===== src/rtl/somador_bcd_serial.sv =====
// Digit-serial packed-BCD adder/subtractor: one decimal digit per clock, LSD first.
// Subtraction uses nine's complement of B plus an initial carry of 1.
module somador_bcd_serial #(
  parameter int N_DIG = 4
) (
  input  logic               clk,
  input  logic               rst,
  input  logic               start,
  input  logic               sub,
  input  logic [4*N_DIG-1:0] A,
  input  logic [4*N_DIG-1:0] B,
  input  logic               Cin,
  output logic [4*N_DIG-1:0] S,
  output logic               Cout,
  output logic               busy,
  output logic               done,
  output logic               err
);

  localparam int W  = 4 * N_DIG;
  localparam int IW = (N_DIG > 1) ? $clog2(N_DIG) : 1;
  localparam logic [IW-1:0] LAST = IW'(N_DIG - 1);

  typedef enum logic [1:0] {IDLE, CALC, DONE} state_t;

  state_t         state_q, state_d;
  logic [W-1:0]   a_q, a_d, b_q, b_d;
  logic [W-1:0]   work_q, work_d;
  logic [W-1:0]   s_q, s_d;
  logic [IW-1:0]  idx_q, idx_d;
  logic           sub_q, sub_d;
  logic           c_q, c_d;
  logic           errp_q, errp_d;
  logic           cout_q, cout_d;
  logic           err_q, err_d;

  logic [3:0]     a_dig, b_dig, b_adj, dig;
  logic [4:0]     t;
  logic           c_next;

  function automatic logic has_bad_digit(input logic [W-1:0] v);
    logic bad;
    bad = 1'b0;
    for (int k = 0; k < N_DIG; k++) begin
      if (v[4*k +: 4] > 4'd9) bad = 1'b1;
    end
    return bad;
  endfunction

  // Current digit slice and its decimal-corrected sum.
  always_comb begin
    a_dig = a_q[{idx_q, 2'b00} +: 4];
    b_dig = b_q[{idx_q, 2'b00} +: 4];
    b_adj = sub_q ? (4'd9 - b_dig) : b_dig;
    t     = {1'b0, a_dig} + {1'b0, b_adj} + {4'b0000, c_q};
    if (t > 5'd9) begin
      dig    = t[3:0] + 4'd6;
      c_next = 1'b1;
    end else begin
      dig    = t[3:0];
      c_next = 1'b0;
    end
  end

  always_comb begin
    // NOTE: every _d defaults to its _q first, so no branch leaves a value unassigned and no latch is inferred.
    state_d = state_q;
    a_d     = a_q;
    b_d     = b_q;
    sub_d   = sub_q;
    c_d     = c_q;
    idx_d   = idx_q;
    work_d  = work_q;
    errp_d  = errp_q;
    s_d     = s_q;
    cout_d  = cout_q;
    err_d   = err_q;

    case (state_q)
      IDLE: begin
        if (start) begin
          state_d = CALC;
          a_d     = A;
          b_d     = B;
          sub_d   = sub;
          c_d     = sub ? 1'b1 : Cin;
          idx_d   = '0;
          work_d  = '0;
          errp_d  = has_bad_digit(A) | has_bad_digit(B);
        end
      end
      CALC: begin
        work_d[{idx_q, 2'b00} +: 4] = dig;
        c_d   = c_next;
        idx_d = idx_q + 1'b1;
        if (idx_q == LAST) begin
          // Last digit: publish the finished word, or zeros on a bad operand.
          state_d = DONE;
          idx_d   = '0;
          s_d     = errp_q ? '0 : work_d;
          cout_d  = errp_q ? 1'b0 : c_next;
          err_d   = errp_q;
        end
      end
      DONE:    state_d = IDLE;
      default: state_d = IDLE;
    endcase
  end

  // NOTE: register updates use non-blocking assignments so all state advances together on the edge.
  always_ff @(posedge clk) begin
    if (rst) begin
      state_q <= IDLE;
      a_q     <= '0;
      b_q     <= '0;
      sub_q   <= 1'b0;
      c_q     <= 1'b0;
      idx_q   <= '0;
      work_q  <= '0;
      errp_q  <= 1'b0;
      s_q     <= '0;
      cout_q  <= 1'b0;
      err_q   <= 1'b0;
    end else begin
      state_q <= state_d;
      a_q     <= a_d;
      b_q     <= b_d;
      sub_q   <= sub_d;
      c_q     <= c_d;
      idx_q   <= idx_d;
      work_q  <= work_d;
      errp_q  <= errp_d;
      s_q     <= s_d;
      cout_q  <= cout_d;
      err_q   <= err_d;
    end
  end

  assign S    = s_q;
  assign Cout = cout_q;
  assign err  = err_q;
  assign busy = (state_q != IDLE);
  assign done = (state_q == DONE);

endmodule


===== config.mk =====
export PLATFORM = ihp-sg13g2
export DESIGN_NAME = somador_bcd_serial
export DESIGN_NICKNAME = d
export VERILOG_FILES = /design/src/rtl/somador_bcd_serial.sv
export SDC_FILE = /design/constraint.sdc
export NUM_CORES = 1
export LEC_CHECK = 0
export ABC_AREA = 1
export BUFFER_PORTS_ARGS = -buffer_cell sg13g2_buf_2
export CORE_UTILIZATION = 57
export DETAILED_ROUTE_END_ITERATION = 8
export HOLD_SLACK_MARGIN = 0.05
export PLACE_DENSITY_LB_ADDON = 0.25
export SLEW_MARGIN = 25
export SYNTH_ARGS = -nofsm -noshare
export SYNTH_HDL_FRONTEND = slang
export SYNTH_SLANG_ARGS = --single-unit
export TNS_END_PERCENT = 100

===== constraint.sdc =====
create_clock -name clk -period 1.9 [get_ports clk]
set_input_delay 0.095 -clock clk [delete_from_list [all_inputs] [get_ports clk]]
set_output_delay 0.095 -clock clk [all_outputs]
set_load 0.01 [all_outputs]

* After elaboration in Yosys (flattened, before gate mapping) *
Cells that the tools add are included.

operators by class
  $add $sub $neg = 6
  multiply operators = 0
  div/mod/pow operators = 0
  $lt $le $gt $ge = 9
  eq/ne operators = 5
  shift-type cells = 4
  muxes and demuxes = 29
  bitwise logic cells = 1
  reductions and logical operators = 7

operators with widths
  operator                                                                         count
  4-bit greater-than comparator, second input constant                             8
  16-bit two-way mux                                                               2
  16-bit case mux with 2 select lines                                              1
  16-bit by 5-bit indexed part select with 4-bit output                            2
  16-bit bitwise mux                                                               1
  1-bit two-way mux                                                                16
  4-bit by 6-bit variable shift with 16-bit output, first input constant           1
  4-bit by 6-bit indexed part select with 16-bit output                            1
  2-bit two-way mux                                                                4
  4-bit two-way mux                                                                2
  2-bit case mux with 2 select lines                                               2
  2-bit AND reduction                                                              4
  4-bit negator with 6-bit output                                                  1
  4-bit by 4-bit adder with 5-bit output                                           1
  5-bit by 1-bit adder with 5-bit output                                           1
  5-bit by 4-bit greater-than comparator with 1-bit output, second input constant  1
  4-bit by 3-bit adder with 4-bit output, second input constant                    1
  2-bit equality test, second input constant                                       2
  2-bit != test, second input constant                                             2
  2-bit nonzero test                                                               2
  4-bit subtractor, first input constant                                           1
  2-bit by 1-bit adder with 2-bit output, second input constant                    1
  2-bit by 1-bit equality test with 1-bit output, second input constant            1
  2-bit zero test                                                                  1
  2 further kinds                                                                  2

storage, ports and cells
  flip-flop bits (word level) = 73
  latch bits = 0
  memory bits (writable) = 0
  memory bits (read-only) = 0
  bits of input ports = 37
  output and inout port bits = 20
  word-level logic and storage cells = 72
  memories = 0

* Logic depth before layout (Yosys ltp) *
Gate-level depths: netlist (run 1).

  word-level depth = 10
  depth in mapped cells = 21
  gate-level depth less buffers = 20

* Least setup slack after synthesis (run 1) *
Ideal clock, no wire load.

  kind = reg2reg
  from = register idx_q[1]
  to = register s_q[10] (netlist: S[10])
  setup time = 0.126 ns
  arrival = 1.529 ns
  required time = 1.774 ns
  slack = 0.245 ns
  cell stages (with the launch flop) = 18
  buffers on the path = 1
  clock period less this slack = 1.655 ns
  cell sequence = dfrbpq_1 -> inv_2 -> nand2_2 -> inv_4 -> buf_8 -> a22oi_1 -> nand3_1 -> xnor2_1 -> xor2_1 -> inv_1 -> nand2_1 -> nand3_1 -> nand2_2 -> nand2_2 -> nand2_2 -> nand3_1 -> nand3_1 -> a21oi_1

between the ends
  word-level cells in the longest chain between the ends = 10
  elaborated cells on any way between the ends = 16
  those cells by class = add/sub: 5; order compare: 1; eq/ne: 1; shift: 4; mux: 4; reduce/logical: 1

ends and longest elaborated chain
  element                                                                                                                    RTL line  source
  start: declaration                                                                                                         30        logic [IW-1:0] idx_q, idx_d;
  start signal: assignment                                                                                                   130       idx_q <= idx_d;
  16-bit by 5-bit indexed part select with 4-bit output                                                                      53        b_dig = b_q[{idx_q, 2'b00} +: 4];
  4-bit subtractor                                                                                                           54        b_adj = sub_q ? (4'd9 - b_dig) : b_dig;
  4-bit two-way mux                                                                                                          54
  4-bit by 4-bit adder with 5-bit output                                                                                     55        t = {1'b0, a_dig} + {1'b0, b_adj} + {4'b0000, c_q};
  5-bit by 1-bit adder with 5-bit output                                                                                     55
  4-bit by 3-bit adder with 4-bit output / 5-bit by 4-bit greater-than comparator with 1-bit output (equally long branches)  57, 56
  4-bit two-way mux                                                                                                          56        if (t > 5'd9) begin
  4-bit by 6-bit indexed part select with 16-bit output                                                                      93        work_d[{idx_q, 2'b00} +: 4] = dig;
  16-bit bitwise mux                                                                                                         93
  16-bit two-way mux                                                                                                         100       s_d = errp_q ? '0 : work_d;
  end signal: assignment                                                                                                     121       s_q <= '0;
  end signal: assignment                                                                                                     133       s_q <= s_d;
  end: declaration                                                                                                           29        logic [W-1:0] s_q, s_d;

Parallel ways exist; a longest one is shown, timed or not.
A chain may end at the register's enable or synchronous reset.

* Final worst setup path (run 1) *
  from = register idx_q[1]
  to = register work_q[2]

between the ends
  word-level cells in the longest chain between the ends = 10
  elaborated cells on any way between the ends = 14
  those cells by class = add/sub: 5; order compare: 1; shift: 4; mux: 4

ends and longest elaborated chain
  element                                                                                                                    RTL line  source
  16-bit by 5-bit indexed part select with 4-bit output                                                                      53
  4-bit subtractor                                                                                                           54
  4-bit two-way mux                                                                                                          54
  4-bit by 4-bit adder with 5-bit output                                                                                     55
  5-bit by 1-bit adder with 5-bit output                                                                                     55
  4-bit by 3-bit adder with 4-bit output / 5-bit by 4-bit greater-than comparator with 1-bit output (equally long branches)  57, 56
  4-bit two-way mux                                                                                                          56
  4-bit by 6-bit indexed part select with 16-bit output                                                                      93
  16-bit bitwise mux (*)                                                                                                     93
  16-bit case mux with 2 select lines (*)                                                                                    79        case (state_q)
  end signal: assignment                                                                                                     131       work_q <= work_d;
  end: declaration                                                                                                           28        logic [W-1:0] work_q, work_d;

Every way passes the cells marked *; elsewhere a longest branch is shown, timed or not.

==> report_table.html, run 1 <==
<table>
<tr><th>Metric</th><th>Value</th></tr>
<tr><th colspan="2">Floorplanning</th></tr>
<tr><td>Placeable core region</td><td>roughly 12000 um2</td></tr>
<tr><td>Die area</td><td>21100 um2</td></tr>
<tr><td>Effective utilization at floorplan</td><td>about 60%</td></tr>
<tr><td>Total I/O pin count</td><td>57</td></tr>
<tr><td>Tap cell instance count</td><td>0</td></tr>
<tr><td>Die extent in x</td><td>between 100 and 150 um</td></tr>
<tr><td>Number of rows in the core area</td><td>28</td></tr>
<tr><td>Chip Height</td><td>about 150 um</td></tr>
<tr><th colspan="2">Synthesis</th></tr>
<tr><td>Yosys synthesis warning count</td><td>1</td></tr>
<tr><td>Mean instance size in the synthesized netlist</td><td>14.8 um2</td></tr>
<tr><td>Number of distinct library cells after synthesis</td><td>28</td></tr>
<tr><td>Synth Register Bits</td><td>between 70 and 80</td></tr>
<tr><td>Cell area after synthesis</td><td>6910 um2</td></tr>
<tr><td>Sequential fraction of the synthesis area</td><td>about half</td></tr>
<tr><td>Count of mapped cells out of synthesis</td><td>466</td></tr>
<tr><th colspan="2">Cells and area</th></tr>
<tr><td>Share of layout cells above drive strength 1</td><td>17.7%</td></tr>
<tr><td>Most frequent cells in the layout</td><td>sg13g2_tiehi, sg13g2_dfrbpq_1, sg13g2_a21oi_1, sg13g2_buf_1, sg13g2_nand2_1</td></tr>
<tr><td>Layout overhead on the synthesized area</td><td>35.0%</td></tr>
<tr><td>Most common cell after layout, fill and taps aside</td><td>sg13g2_tiehi</td></tr>
<tr><td>Sequential Area</td><td>3580 um2</td></tr>
<tr><td>Post-Route Utilization</td><td>between 80 and 90%</td></tr>
<tr><td># fillers</td><td>between 400 and 500</td></tr>
<tr><td>Net total in the final layout</td><td>roughly 730</td></tr>
<tr><td>Ant. Diodes</td><td>0</td></tr>
<tr><td>Combined area of the multi-input logic cells</td><td>around 2900 um2</td></tr>
<tr><th colspan="2">Timing</th></tr>
<tr><td>Worst hold-check slack</td><td>0.0957 ns</td></tr>
<tr><td>Period utilization</td><td>105%</td></tr>
<tr><td>Max-slew violation count</td><td>0</td></tr>
<tr><td>Setup repair after global routing missed its margin</td><td>true</td></tr>
<tr><td>Relative slew slack</td><td>a little over four fifths</td></tr>
<tr><td>Final Critical Period</td><td>between 2 and 2.5 ns</td></tr>
<tr><td>Achievable Freq</td><td>about 500 MHz</td></tr>
<tr><td>Final worst-path setup slack</td><td>-0.100 ns</td></tr>
<tr><td>Slew at the pin closest to its max-slew limit</td><td>0.390 ns</td></tr>
<tr><td>Number of max-fanout violations in the final report</td><td>1</td></tr>
<tr><td>Endpoints failing setup</td><td>21</td></tr>
<tr><td>Final Hold Fails</td><td>0</td></tr>
<tr><td>Worst clock skew on the final layout</td><td>~0.011 ns</td></tr>
<tr><th colspan="2">Power and ir drop</th></tr>
<tr><td>Peak supply drop</td><td>7.61 mV</td></tr>
<tr><td>Power per Cell Area</td><td>between 400 and 500 nW/um2</td></tr>
<tr><td>Leakage power figure</td><td>around 210 nW</td></tr>
<tr><td>Post-layout power</td><td>roughly 3.8 mW</td></tr>
<tr><th colspan="2">Critical path</th></tr>
<tr><td>Worst setup slack for register-to-register paths</td><td>-0.10 ns</td></tr>
<tr><td>Terminus of the critical flop-to-flop path</td><td>work_q[2]$_SDFFE_PP0P_</td></tr>
<tr><td>Worst path most repeated cell</td><td>sg13g2_nand2_2</td></tr>
<tr><td>Cell depth of the worst flop-to-flop path</td><td>20</td></tr>
<tr><td>Launch point of the worst reg-to-reg path</td><td>idx_q[1]$_SDFFE_PP0P_</td></tr>
<tr><td>Timing endpoint of the critical path</td><td>work_q[2]$_SDFFE_PP0P_</td></tr>
<tr><td>Kind of critical path</td><td>reg -&gt; reg</td></tr>
<tr><td>Data required time at the worst endpoint</td><td>2.11 ns</td></tr>
<tr><td>Endpoint arrival time on the critical path</td><td>about 2.2 ns</td></tr>
<tr><td>Critical path origin</td><td>idx_q[1]$_SDFFE_PP0P_</td></tr>
<tr><td>Endpoint kind of the worst setup timing path</td><td>flop</td></tr>
<tr><td>Startpoint types</td><td>flop</td></tr>
<tr><td>Critical-path cell list</td><td>buf_1, nand2_2, nor2_1, a21oi_2, nand2_2, nand2_1, xnor2_1, xnor2_1, inv_1, nand2_2, nand2_2, nand2_2, nand3_1, nand2_2, nand2_2, nand2_2, nand3_1, buf_1, nand3_1, a21oi_1</td></tr>
<tr><td>CP max FO</td><td>5</td></tr>
<tr><td>Largest stage delay on the critical path</td><td>roughly 0.22 ns</td></tr>
<tr><td>Critical-path cell with the highest stage delay</td><td>sg13g2_dfrbpq_2</td></tr>
<tr><th colspan="2">Placement</th></tr>
<tr><td>Number of I/O port buffers</td><td>56</td></tr>
<tr><td>Pre-CTS worst setup slack</td><td>-0.0164 ns</td></tr>
<tr><td>GP Congestion</td><td>0.521</td></tr>
<tr><td>Detailed placement HPWL</td><td>10700 um</td></tr>
<tr><th colspan="2">Route</th></tr>
<tr><td>Count of routing violations after the opening detailed-route iteration</td><td>290</td></tr>
<tr><td>Remaining number of nets flagged by the antenna check after routing</td><td>0</td></tr>
<tr><td>Avg Vias per Cell</td><td>around 5.5</td></tr>
<tr><td>Total number of vias</td><td>approximately 3800</td></tr>
<tr><td>Routed length per placed instance</td><td>between 20 and 25 um</td></tr>
<tr><td>Total wire length after detailed routing</td><td>15100 um</td></tr>
<tr><td>First-pass DRT Iterations</td><td>4</td></tr>
<tr><td>Number of remaining DRC errors</td><td>0</td></tr>
<tr><th colspan="2">GRT</th></tr>
<tr><td>Overflow after GRT</td><td>0</td></tr>
<tr><td>Largest net degree at the start of global routing</td><td>17</td></tr>
<tr><td>GRT Util Overall</td><td>9.78%</td></tr>
<tr><td>Vias in the first global route</td><td>~3700</td></tr>
<tr><td>Number of antenna violations at the first check in global routing</td><td>0</td></tr>
<tr><td>Global-route wire length before repair</td><td>between 20000 and 25000 um</td></tr>
<tr><th colspan="2">Clocking</th></tr>
<tr><td>Number of sinks on the clock net</td><td>73</td></tr>
<tr><td>Insertion delay of the later-clocked pin in the worst-skew pair</td><td>~0.34 ns</td></tr>
<tr><td>Library cell used as clock root buffer</td><td>sg13g2_buf_4</td></tr>
<tr><td>Clock input transition at the sequential cells of the worst setup and hold paths</td><td>about 0.030 ns</td></tr>
<tr><td>Deepest level of the CTS H-tree</td><td>4</td></tr>
<tr><td>Maximum buffer depth of the clock tree</td><td>2</td></tr>
<tr><td>TritonCTS clock tree</td><td>built</td></tr>
<tr><td>TritonCTS Buffers</td><td>17</td></tr>
<tr><th colspan="2">Status</th></tr>
<tr><td>Run status</td><td>complete, but fails checks</td></tr>
<tr><td>Failing checks</td><td>max-fanout violations, negative setup slack</td></tr>
<tr><th colspan="2">Hold path</th></tr>
<tr><td>Class of the tightest hold or removal check</td><td>in -&gt; reg</td></tr>
<tr><td>Hold Crit Depth</td><td>3</td></tr>
<tr><th colspan="2">Run</th></tr>
<tr><td>Number of violations of the max-capacitance limit</td><td>0</td></tr>
</table>
report_power, final:
group	internal [mW]	total [mW]	switching, mW
logic	0.229	0.554	0.325
registers	2.17	2.20	0.0309
clock network	0.645	1.06	0.417
routing by layer:
metal   track usage (%)  up-vias  wire (um)
Metal1                -     1975          -
Metal2             26.6     1731       8450
Metal3             13.5      127       5750
Metal4            0.761        0        855
Metal5                0        -          0
metrics by stage:
step	cell area (um2)	cells	TNS, ns
global route	9330	696	-4.67
floorplan	7440	538	0
finish	9330	696	-1.11
global placement	8020	614	0
detailed placement	8020	614	-0.0196
CTS	9070	676	0
cells in the mapped netlist:
cell,n,area [um2]
sg13g2_buf_4,1,14.5
sg13g2_nand4_1,2,21.8
sg13g2_tiehi,1,7.26
sg13g2_inv_4,1,10.9
sg13g2_nand3_1,40,363
sg13g2_a21oi_1,74,671
sg13g2_nor2_1,14,102
sg13g2_a22oi_1,7,75.9
sg13g2_nor2_2,3,32.7
sg13g2_inv_1,50,272
sg13g2_nand2b_1,22,200
sg13g2_and2_1,2,18.1
sg13g2_buf_8,1,23.6
sg13g2_dfrbpq_1,73,3580
sg13g2_buf_2,4,36.3
sg13g2_buf_16,1,45.4
sg13g2_xnor2_1,6,87.1
sg13g2_nand2_2,11,120
sg13g2_buf_1,19,138
sg13g2_inv_2,3,21.8
sg13g2_a21oi_2,1,14.5
sg13g2_nand2_1,71,515
sg13g2_nor3_1,2,18.1
sg13g2_o21ai_1,52,472
sg13g2_and2_2,1,10.9
sg13g2_and3_1,1,12.7
sg13g2_nor2b_1,2,18.1
sg13g2_xor2_1,1,14.5
worst min-delay path by stage:
| stage | startpoint | to | slack (ns) |
|---|---|---|---|
| global route | start | b_q[15]$_SDFFE_PP0P_ | 0.07 |
| finish | start | sub_q$_SDFFE_PP0P_ | 0.1 |
| global placement | b_q[15]$_SDFFE_PP0P_ | b_q[15]$_SDFFE_PP0P_ | 0.28 |
| floorplan | A[0] | a_q[0]$_SDFFE_PP0P_ | 0.23 |
| CTS | start | state_q[0]$_SDFFE_PP0P_ | 0.09 |
| detailed placement | b_q[14]$_SDFFE_PP0P_ | b_q[14]$_SDFFE_PP0P_ | 0.28 |
worst max-delay path, delay by kind of cell, from the launching register on:
kind / cells / cell delay (ns)
AOI/OAI and AO/OA: 2 / 0.12
buffers and inverters: 3 / 0.26
DFF: 1 / 0.22
and+or+nand+nor: 13 / 0.99
xor gates and xnor gates: 2 / 0.29
state kept, by name, indices dropped and copies added (netlist names):
register	cells
err	1
state_q	2
c_q	1
a_q	16
b_q	16
sub_q	1
work_q	16
idx_q	2
S	16
errp_q	1
Cout	1
cell families after synthesis:
kind of cell              Yosys count  synth area share, %
buffers and inverters              80                 8.14
other                               1                0.105
xor gates and xnor gates            7                 1.47
AOI/OAI and AO/OA                 134                 17.8
DFF                                73                 51.7
and+or+nand+nor                   171                 20.7
repair_timing:
action,CTS,global route
endpoints found under the setup margin,11,25
pin swaps,2,28
gates resized for setup,1,27
setup buffers,2,20
hold buffers,36,0
endpoints found under the hold margin,34,0
layout make-up:
cell class / count / area share, %
multi-input combinational: 312 / 30.6
inverter: 54 / 3.32
clock inverter: 7 / 0.408
clock buffer: 17 / 4.20
timing repair buffer: 160 / 17.4
tie: 73 / 5.68
sequential: 73 / 38.4
No activity file was read; power rests on OpenSTA's default activity.
==> run 2: changes to the inputs <==
GPL_TIMING_DRIVEN = 0   (was unset)
==> report_table.html, run 2 (synthesis results as in run 1) <==
<table>
<tr><th>Metric</th><th>Value</th></tr>
<tr><th colspan="2">Placement</th></tr>
<tr><td>GP Congestion</td><td>about 0.53</td></tr>
<tr><td>Placed cell count</td><td>between 600 and 700</td></tr>
<tr><td>Detailed placement HPWL</td><td>11800 um</td></tr>
<tr><td>Number of I/O port buffers</td><td>55</td></tr>
<tr><td>Pre-CTS worst setup slack</td><td>-0.650 ns</td></tr>
<tr><td>Instance area after placement</td><td>8140 um2</td></tr>
<tr><th colspan="2">Critical path</th></tr>
<tr><td>Critical path origin</td><td>idx_q[1]$_SDFFE_PP0P_</td></tr>
<tr><td>Worst setup slack for register-to-register paths</td><td>-0.18 ns</td></tr>
<tr><td>Startpoint types</td><td>flop</td></tr>
<tr><td>Timing endpoint of the critical path</td><td>S[9]$_SDFFE_PP0P_</td></tr>
<tr><td>Kind of critical path</td><td>reg -&gt; reg</td></tr>
<tr><td>Terminus of the critical flop-to-flop path</td><td>S[9]$_SDFFE_PP0P_</td></tr>
<tr><td>Launch point of the worst reg-to-reg path</td><td>idx_q[1]$_SDFFE_PP0P_</td></tr>
<tr><td>CP max FO</td><td>5</td></tr>
<tr><td>Endpoint arrival time on the critical path</td><td>~2.3 ns</td></tr>
<tr><td>Endpoint kind of the worst setup timing path</td><td>flop</td></tr>
<tr><td>Data required time at the worst endpoint</td><td>2.11 ns</td></tr>
<tr><td>Cell depth of the worst flop-to-flop path</td><td>20</td></tr>
<tr><th colspan="2">Route</th></tr>
<tr><td>DRT Metal2 WL</td><td>approximately 9000 um</td></tr>
<tr><td>Remaining number of nets flagged by the antenna check after routing</td><td>0</td></tr>
<tr><td>Total number of vias</td><td>~4300</td></tr>
<tr><td>First-pass DRT Iterations</td><td>7</td></tr>
<tr><td>Sum of Metal3 wire segment lengths after detailed routing</td><td>6550 um</td></tr>
<tr><td>Total wire length after detailed routing</td><td>between 15000 and 20000 um</td></tr>
<tr><td>Number of remaining DRC errors</td><td>0</td></tr>
<tr><td>Avg Vias per Cell</td><td>5.90</td></tr>
<tr><td>Metal4 routed wirelength</td><td>between 2000 and 2500 um</td></tr>
<tr><td>Routed length per placed instance</td><td>24.5 um</td></tr>
<tr><td>Count of routing violations after the opening detailed-route iteration</td><td>between 500 and 600</td></tr>
<tr><th colspan="2">GRT</th></tr>
<tr><td>Vias in the first global route</td><td>4056</td></tr>
<tr><td>Largest net degree at the start of global routing</td><td>17</td></tr>
<tr><td>Number of antenna violations at the first check in global routing</td><td>0</td></tr>
<tr><td>Overflow after GRT</td><td>0</td></tr>
<tr><td>GRT Util Overall</td><td>around 11%</td></tr>
<tr><td>Global-route wire length before repair</td><td>between 20000 and 30000 um</td></tr>
<tr><th colspan="2">Timing</th></tr>
<tr><td>Worst clock skew on the final layout</td><td>0.00537 ns</td></tr>
<tr><td>Summed negative setup slack over all endpoints</td><td>-3.68 ns</td></tr>
<tr><td>Number of max-fanout violations in the final report</td><td>1</td></tr>
<tr><td>Final worst-path setup slack</td><td>-0.180 ns</td></tr>
<tr><td>Relative slew slack</td><td>roughly nine tenths</td></tr>
<tr><td>Setup repair after global routing missed its margin</td><td>true</td></tr>
<tr><td>Endpoints failing setup</td><td>25</td></tr>
<tr><td>Slew at the pin closest to its max-slew limit</td><td>0.225 ns</td></tr>
<tr><td>Final Hold Fails</td><td>0</td></tr>
<tr><td>Final Critical Period</td><td>approximately 2.1 ns</td></tr>
<tr><td>Worst hold-check slack</td><td>0.0843 ns</td></tr>
<tr><td>Max-slew violation count</td><td>0</td></tr>
<tr><td>Period utilization</td><td>109%</td></tr>
<tr><td>Achievable Freq</td><td>roughly 480 MHz</td></tr>
<tr><th colspan="2">Hold path</th></tr>
<tr><td>Class of the tightest hold or removal check</td><td>in -&gt; reg</td></tr>
<tr><th colspan="2">Floorplanning</th></tr>
<tr><td>Effective utilization at floorplan</td><td>59.7%</td></tr>
<tr><td>Total I/O pin count</td><td>57</td></tr>
<tr><td>Tap cell instance count</td><td>0</td></tr>
<tr><td>Number of rows in the core area</td><td>28</td></tr>
<tr><td>Placeable core region</td><td>11600 um2</td></tr>
<tr><td>Chip Height</td><td>145 um</td></tr>
<tr><td>Die area</td><td>21100 um2</td></tr>
<tr><td>Die extent in x</td><td>between 100 and 150 um</td></tr>
<tr><th colspan="2">Clocking</th></tr>
<tr><td>Library cell used as clock root buffer</td><td>sg13g2_buf_4</td></tr>
<tr><td>Insertion delay of the later-clocked pin in the worst-skew pair</td><td>about 0.34 ns</td></tr>
<tr><td>TritonCTS clock tree</td><td>built</td></tr>
<tr><td>Deepest level of the CTS H-tree</td><td>4</td></tr>
<tr><td>TritonCTS Buffers</td><td>17</td></tr>
<tr><td>Number of sinks on the clock net</td><td>73</td></tr>
<tr><td>Maximum buffer depth of the clock tree</td><td>2</td></tr>
<tr><td>Clock input transition at the sequential cells of the worst setup and hold paths</td><td>about 0.03 ns</td></tr>
<tr><th colspan="2">Cells and area</th></tr>
<tr><td>Net total in the final layout</td><td>758</td></tr>
<tr><td>Post-Route Utilization</td><td>83.9%</td></tr>
<tr><td>Most common cell after layout, fill and taps aside</td><td>sg13g2_buf_1</td></tr>
<tr><td>Number of non-filler instances in the completed layout</td><td>726</td></tr>
<tr><td>Ant. Diodes</td><td>0</td></tr>
<tr><td>Layout overhead on the synthesized area</td><td>40.6%</td></tr>
<tr><td>Most frequent cells in the layout</td><td>sg13g2_buf_1, sg13g2_tiehi, sg13g2_dfrbpq_1, sg13g2_a21oi_1, sg13g2_buf_2</td></tr>
<tr><td>Post-route cell area</td><td>between 9000 and 10000 um2</td></tr>
<tr><td>Share of layout cells above drive strength 1</td><td>approximately a fifth</td></tr>
<tr><th colspan="2">Power and ir drop</th></tr>
<tr><td>Power per Cell Area</td><td>404 nW/um2</td></tr>
<tr><td>Leakage power figure</td><td>about 200 nW</td></tr>
<tr><td>Peak supply drop</td><td>between 8 and 9 mV</td></tr>
<tr><td>Post-layout power</td><td>approximately 3.9 mW</td></tr>
<tr><th colspan="2">Status</th></tr>
<tr><td>Run status</td><td>complete, but fails checks</td></tr>
<tr><td>Failing checks</td><td>max-fanout violations, negative setup slack</td></tr>
<tr><th colspan="2">Run</th></tr>
<tr><td>Number of violations of the max-capacitance limit</td><td>0</td></tr>
</table>
==> run 2: where the power goes <==
group / internal [mW] / switching [mW] / total (mW)
clock network: 0.645 / 0.423 / 1.07
registers: 2.17 / 0.0309 / 2.20
logic: 0.288 / 0.372 / 0.660
total: 3.10 / 0.826 / 3.93
==> run 2: worst min-delay path by stage <==
stage | start | end | slack (ns) | depth (start not counted)
3_5_place_dp | b_q[8]$_SDFFE_PP0P_ | b_q[8]$_SDFFE_PP0P_ | 0.28 | 2
6_report | rst | work_q[6]$_SDFFE_PP0P_ | 0.08 | 3
5_1_grt | rst | state_q[1]$_SDFFE_PP0P_ | 0.07 | 3
3_3_place_gp | a_q[1]$_SDFFE_PP0P_ | a_q[1]$_SDFFE_PP0P_ | 0.28 | 2
4_1_cts | rst | work_q[6]$_SDFFE_PP0P_ | 0.06 | 3
2_1_floorplan | A[0] | a_q[0]$_SDFFE_PP0P_ | 0.23 | 2
==> run 2: metal layers <==
| layer | part of all wire [%] | track usage, % |
|---|---|---|
| Metal2 | 51 | 30.7 |
| Metal4 | 12 | 1.22 |
| Metal5 | 0.26 | 0 |
| Metal3 | 37 | 15.2 |
==> run 2: cell type report <==
cell class	count	area, um2
tie cells	73	530
repair buffers	165	1770
clock inverters	7	38.1
fillers	403	1860
multi-input cells	312	2870
inverters	54	312
flip-flops and latches	73	3580
plain buffers	25	221
clock buffers	17	392
==> run 2: timing repair <==
item | 4_1_cts | 5_1_grt
pin swaps | 28 | 37
setup endpoints to repair | 29 | 34
hold buffers | 33 | 0
setup buffers | 34 | 24
gates resized for setup | 36 | 27
hold endpoints to repair | 33 | 0
==> run 2: worst max-delay path, cell delays in order, from the launching register on <==
cell and delay, ns:
sg13g2_dfrbpq_2 0.23, sg13g2_inv_2 0.07, sg13g2_nor2_2 0.12, sg13g2_inv_2 0.08, sg13g2_nor2_1 0.07, sg13g2_a21oi_1 0.07
sg13g2_nand2_2 0.09, sg13g2_nand2_1 0.10, sg13g2_xnor2_1 0.16, sg13g2_xnor2_1 0.17, sg13g2_inv_1 0.07, sg13g2_nand2_2 0.04
sg13g2_nand2_2 0.06, sg13g2_nand2_2 0.04, sg13g2_nand3_1 0.13, sg13g2_nand2_2 0.07, sg13g2_nand2_2 0.07, sg13g2_buf_8 0.09
sg13g2_nand3_1 0.06, sg13g2_nand3_1 0.12, sg13g2_a21oi_1 0.08
